**src/rtl/bsg_dmc_pearl_pkg.sv**
```systemverilog
// Shared pearl trace-port types: app commands, trace-gen FSM states, LFSR taps and entry layout.
// Entry macros sit beside the package so every pearl-side block agrees on the packed layout.
`ifndef BSG_DMC_PEARL_PKG_SV
`define BSG_DMC_PEARL_PKG_SV

package bsg_dmc_pearl_pkg;

  typedef enum logic [2:0] {
    WR = 3'b000,
    RD = 3'b001
  } app_cmd_e;

  typedef enum logic [2:0] {
    IDLE  = 3'd0,
    WRITE = 3'd1,
    READ  = 3'd2,
    DRAIN = 3'd3,
    DONE  = 3'd4
  } trace_gen_state_e;

  localparam logic [31:0] lfsr_taps_gp = 32'h8020_0003;

endpackage

`define BSG_DMC_TRACE_ENTRY_WIDTH(addr_width_mp, data_width_mp) \
  (3 + (addr_width_mp) + ((data_width_mp) / 8) + (data_width_mp))

`define DECLARE_BSG_DMC_TRACE_ENTRY_S(addr_width_mp, data_width_mp) \
  typedef struct packed { \
    bsg_dmc_pearl_pkg::app_cmd_e     cmd; \
    logic [(addr_width_mp)-1:0]      addr; \
    logic [((data_width_mp)/8)-1:0]  mask; \
    logic [(data_width_mp)-1:0]      data; \
  } bsg_dmc_trace_entry_s

`endif

```
**src/rtl/bsg_dmc_pattern_lfsr.sv**
```systemverilog
// 32-bit right-shifting Galois LFSR; load_i restores the seed, en_i advances one step.
// Output is registered: the new word is visible the cycle after load/advance.
module bsg_dmc_pattern_lfsr
  import bsg_dmc_pearl_pkg::*;
#(
  parameter logic [31:0] seed_p = 32'hACE1_F00D
) (
  input  logic        clk_i,
  input  logic        reset_n_i,
  input  logic        load_i,
  input  logic        en_i,
  output logic [31:0] lfsr_o
);

  always_ff @(posedge clk_i or negedge reset_n_i) begin
    if (!reset_n_i) begin
      lfsr_o <= seed_p;
    end else if (load_i) begin
      lfsr_o <= seed_p;
    end else if (en_i) begin
      lfsr_o <= {1'b0, lfsr_o[31:1]} ^ (lfsr_o[0] ? lfsr_taps_gp : 32'h0);
    end
  end

endmodule

```
**src/rtl/bsg_dmc_trace_pattern_gen.sv**
```systemverilog
// Pearl trace-port self test: writes an LFSR pattern, reads it back and checks it; start to first entry 1 cycle.
// Entries held until trace_ready_i; beats consumed only in READ/DRAIN. BSG_DMC_TRACE_PATTERN_ERR_INJECT_EN adds inject_err_i.
module bsg_dmc_trace_pattern_gen
  import bsg_dmc_pearl_pkg::*;
#(
  parameter int          data_width_p  = 128,
  parameter int          addr_width_p  = 28,
  parameter int          burst_len_p   = 2,
  parameter int          num_bursts_p  = 64,
  parameter int          addr_stride_p = 8,
  parameter logic [31:0] seed_p        = 32'hACE1_F00D
) (
  input  logic                    clk_i,
  input  logic                    reset_n_i,
  input  logic                    start_i,
  input  logic [addr_width_p-1:0] base_addr_i,
`ifdef BSG_DMC_TRACE_PATTERN_ERR_INJECT_EN
  input  logic                    inject_err_i,
`endif
  output logic [`BSG_DMC_TRACE_ENTRY_WIDTH(addr_width_p, data_width_p)-1:0] trace_data_o,
  output logic                    trace_v_o,
  input  logic                    trace_ready_i,
  input  logic [data_width_p-1:0] trace_data_i,
  input  logic                    trace_v_i,
  output logic                    trace_yumi_o,
  output logic                    busy_o,
  output logic                    done_o,
  output logic                    pass_o,
  output logic [15:0]             error_count_o,
  output logic [addr_width_p-1:0] first_err_addr_o
);

  `DECLARE_BSG_DMC_TRACE_ENTRY_S(addr_width_p, data_width_p);

  localparam int burst_w_lp = (num_bursts_p > 1) ? $clog2(num_bursts_p) : 1;
  localparam int beat_w_lp  = (burst_len_p > 1) ? $clog2(burst_len_p) : 1;
  localparam int words_lp   = data_width_p / 32;
  localparam logic [addr_width_p-1:0] stride_lp = addr_width_p'(addr_stride_p);

  trace_gen_state_e state_r, state_n;
  bsg_dmc_trace_entry_s entry;

  logic [addr_width_p-1:0] base_r, tx_addr_r, rx_addr_r;
  logic [burst_w_lp-1:0]   tx_burst_r, rx_burst_r;
  logic [beat_w_lp-1:0]    tx_beat_r, rx_beat_r;
  logic                    rx_all_r, inj_r;
  logic [31:0]             wr_word, chk_word;

  logic start_ok, tx_fire, rx_fire, mismatch, inj_first;
  logic tx_last_beat, tx_last_burst, rx_last_beat, rx_last_burst, rx_last;

  assign start_ok      = start_i & ((state_r == IDLE) | (state_r == DONE));
  assign tx_fire       = trace_v_o & trace_ready_i;
  assign rx_fire       = trace_yumi_o;
  assign tx_last_beat  = (tx_beat_r == beat_w_lp'(burst_len_p - 1));
  assign tx_last_burst = (tx_burst_r == burst_w_lp'(num_bursts_p - 1));
  assign rx_last_beat  = (rx_beat_r == beat_w_lp'(burst_len_p - 1));
  assign rx_last_burst = (rx_burst_r == burst_w_lp'(num_bursts_p - 1));
  assign rx_last       = rx_fire & rx_last_beat & rx_last_burst;
  assign mismatch      = rx_fire & (trace_data_i != {words_lp{chk_word}});
  assign inj_first     = inj_r & (state_r == WRITE) & (tx_burst_r == '0) & (tx_beat_r == '0);

  bsg_dmc_pattern_lfsr #(.seed_p(seed_p)) wr_lfsr (
    .clk_i, .reset_n_i, .load_i(start_ok), .en_i(tx_fire & (state_r == WRITE)), .lfsr_o(wr_word)
  );

  bsg_dmc_pattern_lfsr #(.seed_p(seed_p)) chk_lfsr (
    .clk_i, .reset_n_i, .load_i(start_ok), .en_i(rx_fire), .lfsr_o(chk_word)
  );

  always_ff @(posedge clk_i or negedge reset_n_i) begin
    if (!reset_n_i) state_r <= IDLE;
    else            state_r <= state_n;
  end

  always_comb begin
    state_n = state_r;
    unique case (state_r)
      IDLE, DONE: if (start_i) state_n = WRITE;
      WRITE:      if (tx_fire & tx_last_beat & tx_last_burst) state_n = READ;
      READ:       if (tx_fire & tx_last_burst) state_n = DRAIN;
      DRAIN:      if (rx_all_r | rx_last) state_n = DONE;
      default:    state_n = IDLE;
    endcase
  end

  always_comb begin
    trace_v_o    = (state_r == WRITE) | (state_r == READ);
    trace_yumi_o = trace_v_i & ((state_r == READ) | (state_r == DRAIN));
    busy_o       = (state_r == WRITE) | (state_r == READ) | (state_r == DRAIN);
    done_o       = (state_r == DONE);
    pass_o       = (state_r == DONE) & (error_count_o == 16'h0);
  end

  always_comb begin
    entry = '0;
    if (state_r == WRITE) begin
      entry.cmd  = WR;
      entry.addr = tx_addr_r;
      entry.data = {words_lp{wr_word}} ^ {{(data_width_p-1){1'b0}}, inj_first};
    end else if (state_r == READ) begin
      entry.cmd  = RD;
      entry.addr = tx_addr_r;
    end
  end
  assign trace_data_o = entry;

  always_ff @(posedge clk_i or negedge reset_n_i) begin
    if (!reset_n_i) begin
      base_r           <= '0;
      tx_addr_r        <= '0;
      rx_addr_r        <= '0;
      tx_burst_r       <= '0;
      rx_burst_r       <= '0;
      tx_beat_r        <= '0;
      rx_beat_r        <= '0;
      rx_all_r         <= 1'b0;
      error_count_o    <= '0;
      first_err_addr_o <= '0;
    end else if (start_ok) begin
      base_r           <= base_addr_i;
      tx_addr_r        <= base_addr_i;
      rx_addr_r        <= base_addr_i;
      tx_burst_r       <= '0;
      rx_burst_r       <= '0;
      tx_beat_r        <= '0;
      rx_beat_r        <= '0;
      rx_all_r         <= 1'b0;
      error_count_o    <= '0;
      first_err_addr_o <= '0;
    end else begin
      // Write bursts step the address after the last beat; the read pass restarts at base.
      if (tx_fire) begin
        if (state_r == WRITE) begin
          if (tx_last_beat) begin
            tx_beat_r <= '0;
            if (tx_last_burst) begin
              tx_burst_r <= '0;
              tx_addr_r  <= base_r;
            end else begin
              tx_burst_r <= tx_burst_r + burst_w_lp'(1);
              tx_addr_r  <= tx_addr_r + stride_lp;
            end
          end else begin
            tx_beat_r <= tx_beat_r + beat_w_lp'(1);
          end
        end else begin
          tx_burst_r <= tx_burst_r + burst_w_lp'(1);
          tx_addr_r  <= tx_addr_r + stride_lp;
        end
      end
      if (rx_fire) begin
        if (rx_last_beat) begin
          rx_beat_r  <= '0;
          rx_burst_r <= rx_burst_r + burst_w_lp'(1);
          rx_addr_r  <= rx_addr_r + stride_lp;
        end else begin
          rx_beat_r <= rx_beat_r + beat_w_lp'(1);
        end
        if (rx_last) rx_all_r <= 1'b1;
        if (mismatch) begin
          if (error_count_o != 16'hFFFF) error_count_o <= error_count_o + 16'd1;
          if (error_count_o == 16'h0)    first_err_addr_o <= rx_addr_r;
        end
      end
    end
  end

`ifdef BSG_DMC_TRACE_PATTERN_ERR_INJECT_EN
  always_ff @(posedge clk_i or negedge reset_n_i) begin
    if (!reset_n_i)    inj_r <= 1'b0;
    else if (start_ok) inj_r <= inject_err_i;
  end
`else
  assign inj_r = 1'b0;
`endif

endmodule

```
**config.mk**
```make
export PLATFORM = asap7
export DESIGN_NAME = bsg_dmc_trace_pattern_gen
export DESIGN_NICKNAME = d
export VERILOG_FILES = /design/src/rtl/bsg_dmc_pearl_pkg.sv /design/src/rtl/bsg_dmc_pattern_lfsr.sv /design/src/rtl/bsg_dmc_trace_pattern_gen.sv
export SDC_FILE = /design/constraint.sdc
export NUM_CORES = 1
export LEC_CHECK = 0
export BUFFER_PORTS_ARGS = -buffer_cell BUFx4_ASAP7_75t_R
export CORE_MARGIN = 3
export CORE_UTILIZATION = 55
export CORNER = TC
export CTS_CLUSTER_SIZE = 12
export DETAILED_ROUTE_END_ITERATION = 8
export PLACE_DENSITY_LB_ADDON = 0.12
export SKIP_CTS_REPAIR_TIMING = 1
export SLEW_MARGIN = 30
export SYNTH_ARGS = -nofsm -noshare
export SYNTH_HDL_FRONTEND = slang
export SYNTH_HIERARCHICAL = 1
export SYNTH_MINIMUM_KEEP_SIZE = 0
export SYNTH_SLANG_ARGS = --single-unit
export TNS_END_PERCENT = 1
```
**constraint.sdc**
```tcl
# times in ps, capacitances in fF
create_clock -name clk_i -period 510 [get_ports clk_i]
set_input_delay 153 -clock clk_i [delete_from_list [all_inputs] [get_ports clk_i]]
set_output_delay 153 -clock clk_i [all_outputs]
set_load 2 [all_outputs]
```
==> results_dict.tcl, run 1 <==
set metrics [dict create \
    fmax_mhz 2010 \
    use_m2_pct 22.6 \
    synth_compound_area_share_pct 17.1 \
    timing.final.setup_violations 0 \
    worst_hold_slack_ps 43.9 \
    route.detailed.wl_per_inst_um 2.72 \
    route.layer.m2.wl_mm 1.82 \
    postSynth.asyncResetShare_pct 100 \
    initial_utilization_pct 56.1 \
    yosys.area_share.adder_pct 0 \
    min_path_type "in2async" \
    routed-via-count 15400 \
    finalHoldViolCount 0 \
    yosysUniqueCellTypes 39 \
    place_hpwl_mm 4.66 \
    placementRows 69 \
    io_buffers 366 \
    total_leakage_power_nw 204 \
    synthesized_netlist_cell_count 1461 \
    fin_cells 2102 \
    clock_sink_count 210 \
    cp.arrival_ps 345 \
    timing_max_transition_violations_final 0 \
    detail_route.vias_per_cell 7.32 \
    drt_iter0_drc 359 \
    rr_worst_depth 10 \
    m4_length_mm 1.08 \
    fillerInstances 1902 \
    grt_m4_use_pct 7.13 \
    drv_cap 0 \
    num_io_pins 385 \
    global_route.overflow_total 0 \
    critical_path.max_fanout 33 \
    fp.dieH_um 25.0 \
    clockPowerShare_pct 14.8 \
    power_switching_share_pct 36.4 \
    critical_path_class "reg2out" \
    vdd_ir_drop_max_v 0.00372 \
    grt_first_pass_wirelength_mm 8.33 \
    powerDensity_mw_per_mm2 11600 \
    timing.critical_path.required_ps 357 \
    synth_simple_gate_area_share_pct 21.8 \
    area_growth_pct 25.2 \
    final.period_utilization_pct 97.6 \
    area_share_of_xor_xnor_cells_in_the_synthesized_design_pct 9.91 \
    total_inserted_antenna_cells 0 \
    post-place-cells 2053 \
    firstDrtPassIters 4 \
    post_route_cells_drive_above_1_share_pct 39.7 \
    grtUsageTotal_pct 10.6 \
    synth_area_per_cell_um2 0.135 \
    worstSetupEndpointType "output pin" \
    outcome "completed" \
    clockRootBuffer "BUFx4_ASAP7_75t_R" \
    longest_clk_path_bufs 3 \
    timing.slew.headroom_pct 50.9 \
    clk_pin_slew_ps 16 \
    synth_flop_cell "DFFASRHQNx1_ASAP7_75t_R" \
    ctsHtreeMaxLevel 1 \
    worst_slew_pin_slew_ps 157 \
    detailroute.wirelength.m3_mm 2.44 \
    comb_power_share_pct 53.3 \
    rsz0062_at_grt "no" \
    die-area_um2 623 \
    fin_worst_skew_ps 8.96 \
    numCtsBuffers 25 \
    gp_congestion 0.595 \
    postLayoutSetupSlackWorst_ps 12.0 \
    power.switching_w 0.00104 \
    grt-busiest-layer "M2" \
    cts_tree "done" \
    crit_path_start_kind "flip-flop" \
    postRouteAntennaNets 0 \
    placeableCoreArea_um2 352 \
    drc 0 \
    dp_slack_ps -14.9 \
    ys_ff_latch 210 \
    die-width_um 25.0 \
    drt_wl_total_mm 5.72 \
    number_of_global_route_vias_before_repair 13900 \
    design.final.nets 2109 \
    largest_family_of_logic_cells_by_synthesized_area "simple AND/OR/NAND/NOR gates" \
    post_syn_area_um2 198 \
    finalCriticalPeriod_ps 498 \
    intPower_w 0.00182 \
    seqPwrFrac_pct 31.9 \
    synth.yosys.warnings 34 \
    synth_seq_area_share_pct 40.3 \
    worst_skew_pair.late_latency_ps 100 \
    pin_count_of_the_biggest_net_entering_global_routing 76 \
    grt_util_m3_pct 19.0 \
    reg2reg_setup_slack_ps 51 \
]
-- cells in the mapped netlist, drive strengths merged (14+ instances only) --
master / instances / area (um2)
XNOR2: 50 / 8.03
OA21: 20 / 2.04
AND3: 37 / 3.24
DFFASRHQN: 210 / 79.6
NOR2: 37 / 3.24
XOR2: 72 / 11.5
AND2: 87 / 7.61
OR3: 98 / 8.57
INV: 173 / 7.60
AND4: 14 / 1.43
NAND2: 108 / 9.51
OR4: 38 / 3.88
AO21: 90 / 7.87
OR2: 27 / 2.36
BUF: 179 / 13.8
OAI21: 89 / 10.4
OA211: 54 / 6.30
-- through the flow --
step                      area [um2]  setup TNS (ps)  total power (W)  utilization (%)
after floorplan                  207               0          0.00196                -
after global placement           239            -145          0.00244             68.0
after detailed placement         239            -226          0.00245             68.0
after CTS                        246            -388          0.00287             69.9
after global routing             247               0          0.00297             70.3
final                            247               0          0.00287             70.3
-- state kept, by name, indices dropped and copies added, names as in the netlist, 3 cells and up --
| name | count |
|---|---|
| tx_addr_r | 28 |
| first_err_addr_o | 28 |
| base_r | 28 |
| rx_burst_r | 6 |
| error_count_o | 16 |
| state_r | 3 |
| tx_burst_r | 6 |
| rx_addr_r | 28 |
| wr_lfsr/lfsr_o | 32 |
| chk_lfsr/lfsr_o | 32 |
-- worst max-delay path, cell delays in order (launching register included) --
cell and delay [ps]:
DFFASRHQNx1_ASAP7_75t_R 79, INVx1_ASAP7_75t_R 26, AND3x1_ASAP7_75t_R 37, BUFx10_ASAP7_75t_R 32
AND2x2_ASAP7_75t_R 32, BUFx4_ASAP7_75t_R 29
-- cell families after synthesis --
| logic type | after synthesis |
|---|---|
| AO/OA/AOI/OAI | 302 |
| XOR/XNOR | 122 |
| buffers and inverters | 352 |
| flip-flops | 210 |
| other | 4 |
| AND/OR/NAND/NOR | 471 |
-- metal layers --
| layer | vias to the layer above | part of all wire, % |
|---|---|---|
| M7 | - | 0 |
| M6 | 0 | 0.12 |
| M5 | 6 | 6.3 |
| M4 | 258 | 19 |
| M3 | 1306 | 43 |
| M2 | 8315 | 32 |
| M1 | 5505 | - |
-- power by group through the flow --
stage	sequential, W	clock, W	combinational (W)
finish	0.000914	0.000424	0.00153
detailed placement	0.000918	0	0.00153
floorplan	0.000888	0	0.00107
global placement	0.000919	0	0.00152
CTS	0.000912	0.000425	0.00154
global route	0.000927	0.000442	0.00160
-- layout make-up --
cell class / count / area (um2) / area share [%]
tap: 138 / 4.02 / 1.63
inverter: 173 / 7.65 / 3.09
timing repair buffer: 415 / 42.9 / 17.3
clock inverter: 1 / 0.117 / 0.0471
tie: 228 / 9.97 / 4.03
multi-input combinational: 895 / 96.5 / 39.0
clock buffer: 42 / 6.71 / 2.71
sequential: 210 / 79.6 / 32.2
-- worst paths after layout --
check / from / end
worst max-delay path: state_r[0]$_DFFE_PN0P_ / trace_data_o[16]
max in group asynchronous: reset_n_i / error_count_o[3]$_DFFE_PN0P_
worst min-delay path: reset_n_i / tx_addr_r[27]$_DFFE_PN0P_
worst max register to register: chk_lfsr/lfsr_o[26]$_DFFE_PN1P_ / error_count_o[13]$_DFFE_PN0P_
min in group clk_i: rx_addr_r[1]$_DFFE_PN0P_ / first_err_addr_o[1]$_DFFE_PN0P_
worst min register to register: rx_addr_r[1]$_DFFE_PN0P_ / first_err_addr_o[1]$_DFFE_PN0P_
-- placed cells by master (no fill, tap or decap), types with 31 or more instances in the layout --
master                   Yosys  final
OA211x2_ASAP7_75t_R         54     54
BUFx4_ASAP7_75t_R            0    368
NOR2x1_ASAP7_75t_R          37     37
AO21x1_ASAP7_75t_R          90     90
NAND2x1_ASAP7_75t_R        107    107
XOR2x2_ASAP7_75t_R          72     72
INVx1_ASAP7_75t_R          171    169
XNOR2x2_ASAP7_75t_R         49     49
BUFx8_ASAP7_75t_R            0     31
AND3x1_ASAP7_75t_R          37     36
OAI21x1_ASAP7_75t_R         89     89
BUFx3_ASAP7_75t_R            6     36
AND2x2_ASAP7_75t_R          87     87
TIEHIx1_ASAP7_75t_R          3    210
OR3x1_ASAP7_75t_R           98     98
OR4x1_ASAP7_75t_R           38     38
DFFASRHQNx1_ASAP7_75t_R    210    210
(Power assumes the default switching activity.)
==> inputs of run 2 (changes only) <==
Settings changed: PLACE_DENSITY set to 0.87, PLACE_DENSITY_LB_ADDON 0.12 to unset.
==> results_dict.tcl, run 2 (synthesis gave the netlist of run 1 again) <==
set metrics [dict create \
    numCtsBuffers 25 \
    min-delay-start "base_r[27]$_DFFE_PN0P_" \
    powerDensity_mw_per_mm2 11500 \
    worst_skew_pair.late_latency_ps 100 \
    firstDrtPassIters 4 \
    timing_max_transition_violations_final 0 \
    rr_worst_depth 8 \
    postRouteAntennaNets 0 \
    min_delay_worst_endpoint "base_r[27]$_DFFE_PN0P_" \
    cts_tree "done" \
    total_leakage_power_nw 201 \
    worst_r2r_startpoint "error_count_o[0]$_DFFE_PN0P_" \
    critical_path_class "reg2out" \
    worstSetupEndpointType "output pin" \
    final_common_cell "BUFx4_ASAP7_75t_R" \
    grtUsageTotal_pct 10.7 \
    drv_cap 0 \
    worstPathBufferInverterCount 3 \
    placementRows 69 \
    clockRootBuffer "BUFx4_ASAP7_75t_R" \
    fillerInstances 1722 \
    timing.final.setup_violations 0 \
    route.detailed.wl_per_inst_um 2.76 \
    grt_first_pass_wirelength_mm 8.41 \
    longest_clk_path_bufs 3 \
    final.period_utilization_pct 98.2 \
    pin_count_of_the_biggest_net_entering_global_routing 80 \
    clock_sink_count 210 \
    number_of_global_route_vias_before_repair 13800 \
    cp.arrival_ps 348 \
    worst_slew_pin_slew_ps 207 \
    gp_congestion 0.592 \
    critPathMaxStageDelay_ps 76 \
    most-common-layout-cells "BUFx4_ASAP7_75t_R, DFFASRHQNx1_ASAP7_75t_R, TIEHIx1_ASAP7_75t_R" \
    hold_path_depth 1 \
    fp.dieH_um 25.0 \
    crit_path_cell_trace "INVx1 -> AND3x1 -> BUFx5 -> AND2x2 -> BUFx4" \
    critical_path.reg2reg.endpoint "error_count_o[13]$_DFFE_PN0P_" \
    routed-via-count 15500 \
    finalHoldViolCount 0 \
    io_buffers 366 \
    num_io_pins 385 \
    die-area_um2 623 \
    min_path_type "reg2reg" \
    fin_worst_skew_ps 9.49 \
    crit_slowest_cell "DFFASRHQNx1_ASAP7_75t_R" \
    dp_slack_ps -12.2 \
    design.final.nets 2103 \
    placeableCoreArea_um2 352 \
    route.layer.m2.wl_mm 1.68 \
    finalCriticalPeriod_ps 501 \
    ctsHtreeMaxLevel 1 \
    drt_iter0_drc 428 \
    die-width_um 25.0 \
    finish.utilization_pct 69.9 \
    largest_regs "chk_lfsr/lfsr_o: 32 flops, wr_lfsr/lfsr_o: 32 flops" \
    global_route.overflow_total 0 \
    timing.slew.headroom_pct 35.3 \
    place_hpwl_mm 4.72 \
    initial_utilization_pct 56.1 \
    drt_wl_total_mm 5.78 \
    m4_length_mm 1.15 \
    post_route_cells_drive_above_1_share_pct 39.5 \
    detail_route.vias_per_cell 7.37 \
    fmax_mhz 2000 \
    postLayoutSetupSlackWorst_ps 9.40 \
    reg2reg_setup_slack_ps 35 \
    drc 0 \
    outcome "completed" \
    area_growth_pct 24.6 \
    cp_top_family "buffers and inverters" \
    vdd_ir_drop_max_v 0.00385 \
    crit_path_start_kind "flip-flop" \
    total_inserted_antenna_cells 0 \
    clk_pin_slew_ps 16 \
    detailroute.wirelength.m3_mm 2.63 \
    timing.critical_path.required_ps 357 \
    critical_path.max_fanout 33 \
]
==> run 2: cell count changes in the layout (fill, tap and decap cells not counted) <==
cell / previous run / this run
BUFx24_ASAP7_75t_R: 1 / 0
BUFx4f_ASAP7_75t_R: 0 / 2
BUFx6f_ASAP7_75t_R: 11 / 13
BUFx10_ASAP7_75t_R: 5 / 1
BUFx3_ASAP7_75t_R: 36 / 27
AND3x1_ASAP7_75t_R: 36 / 37
BUFx2_ASAP7_75t_R: 5 / 10
AND3x4_ASAP7_75t_R: 1 / 0
BUFx8_ASAP7_75t_R: 31 / 29
BUFx5_ASAP7_75t_R: 0 / 1
INVx3_ASAP7_75t_R: 0 / 2
==> run 2: report_power, final <==
group	switching (W)	internal (W)	total [W]
combinational	0.000680	0.000842	0.00152
sequential	0.000194	0.000723	0.000917
clock	0.000174	0.000223	0.000397
==> run 2: how the worst max path moves through the flow <==
stage                                         endpoint  slack (ps)                   start  cells past startpoint
after floorplan           error_count_o[0]$_DFFE_PN0P_          13       trace_data_i[124]                     10
after global placement    error_count_o[0]$_DFFE_PN0P_          -9       trace_data_i[124]                     10
after detailed placement  error_count_o[0]$_DFFE_PN0P_         -12       trace_data_i[124]                     10
after CTS                            trace_data_o[144]         -17  state_r[1]$_DFFE_PN0P_                      5
after global routing                  trace_data_o[16]        -0.7  state_r[0]$_DFFE_PN0P_                      5
final                                 trace_data_o[16]           9  state_r[0]$_DFFE_PN0P_                      5
==> run 2: cell type report <==
type	count	area (um2)	area share [%]
clock buffer	42	6.11	2.48
clock inverter	3	0.262	0.107
inverter	173	7.65	3.11
multi-input combinational	895	96.3	39.2
sequential	210	79.6	32.4
tap	138	4.02	1.64
tie	228	9.97	4.05
timing repair buffer	409	42.1	17.1
==> run 2: routing by layer <==
| metal | share of wire [%] | up-vias | global-route usage (%) |
|---|---|---|---|
| M1 | - | 5495 | - |
| M2 | 29 | 8325 | 21.4 |
| M3 | 45 | 1378 | 20.4 |
| M4 | 20 | 258 | 7.72 |
| M5 | 5.6 | 10 | 3.27 |
| M6 | 0.052 | 0 | 0 |
| M7 | 0 | - | 0 |
==> run 2: stage by stage <==
stage,cells,TNS [ps],area (um2),power (W),hold slack [ps]
5_1_grt,2098,-1.70,246,0.00294,55.4
3_3_place_gp,2046,-82.0,239,0.00243,55.6
4_1_cts,2091,-228,245,0.00284,55.8
6_report,2098,0,246,0.00284,55.1
2_1_floorplan,1685,0,207,0.00196,54.1
3_5_place_dp,2046,-162,239,0.00245,56.2
==> run 2: worst register-to-register path, delay by kind of cell (launching register included) <==
kind,cells,stage delay [ps]
AO/OA/AOI/OAI,1,37
flip-flops,1,79
AND/OR/NAND/NOR,7,339
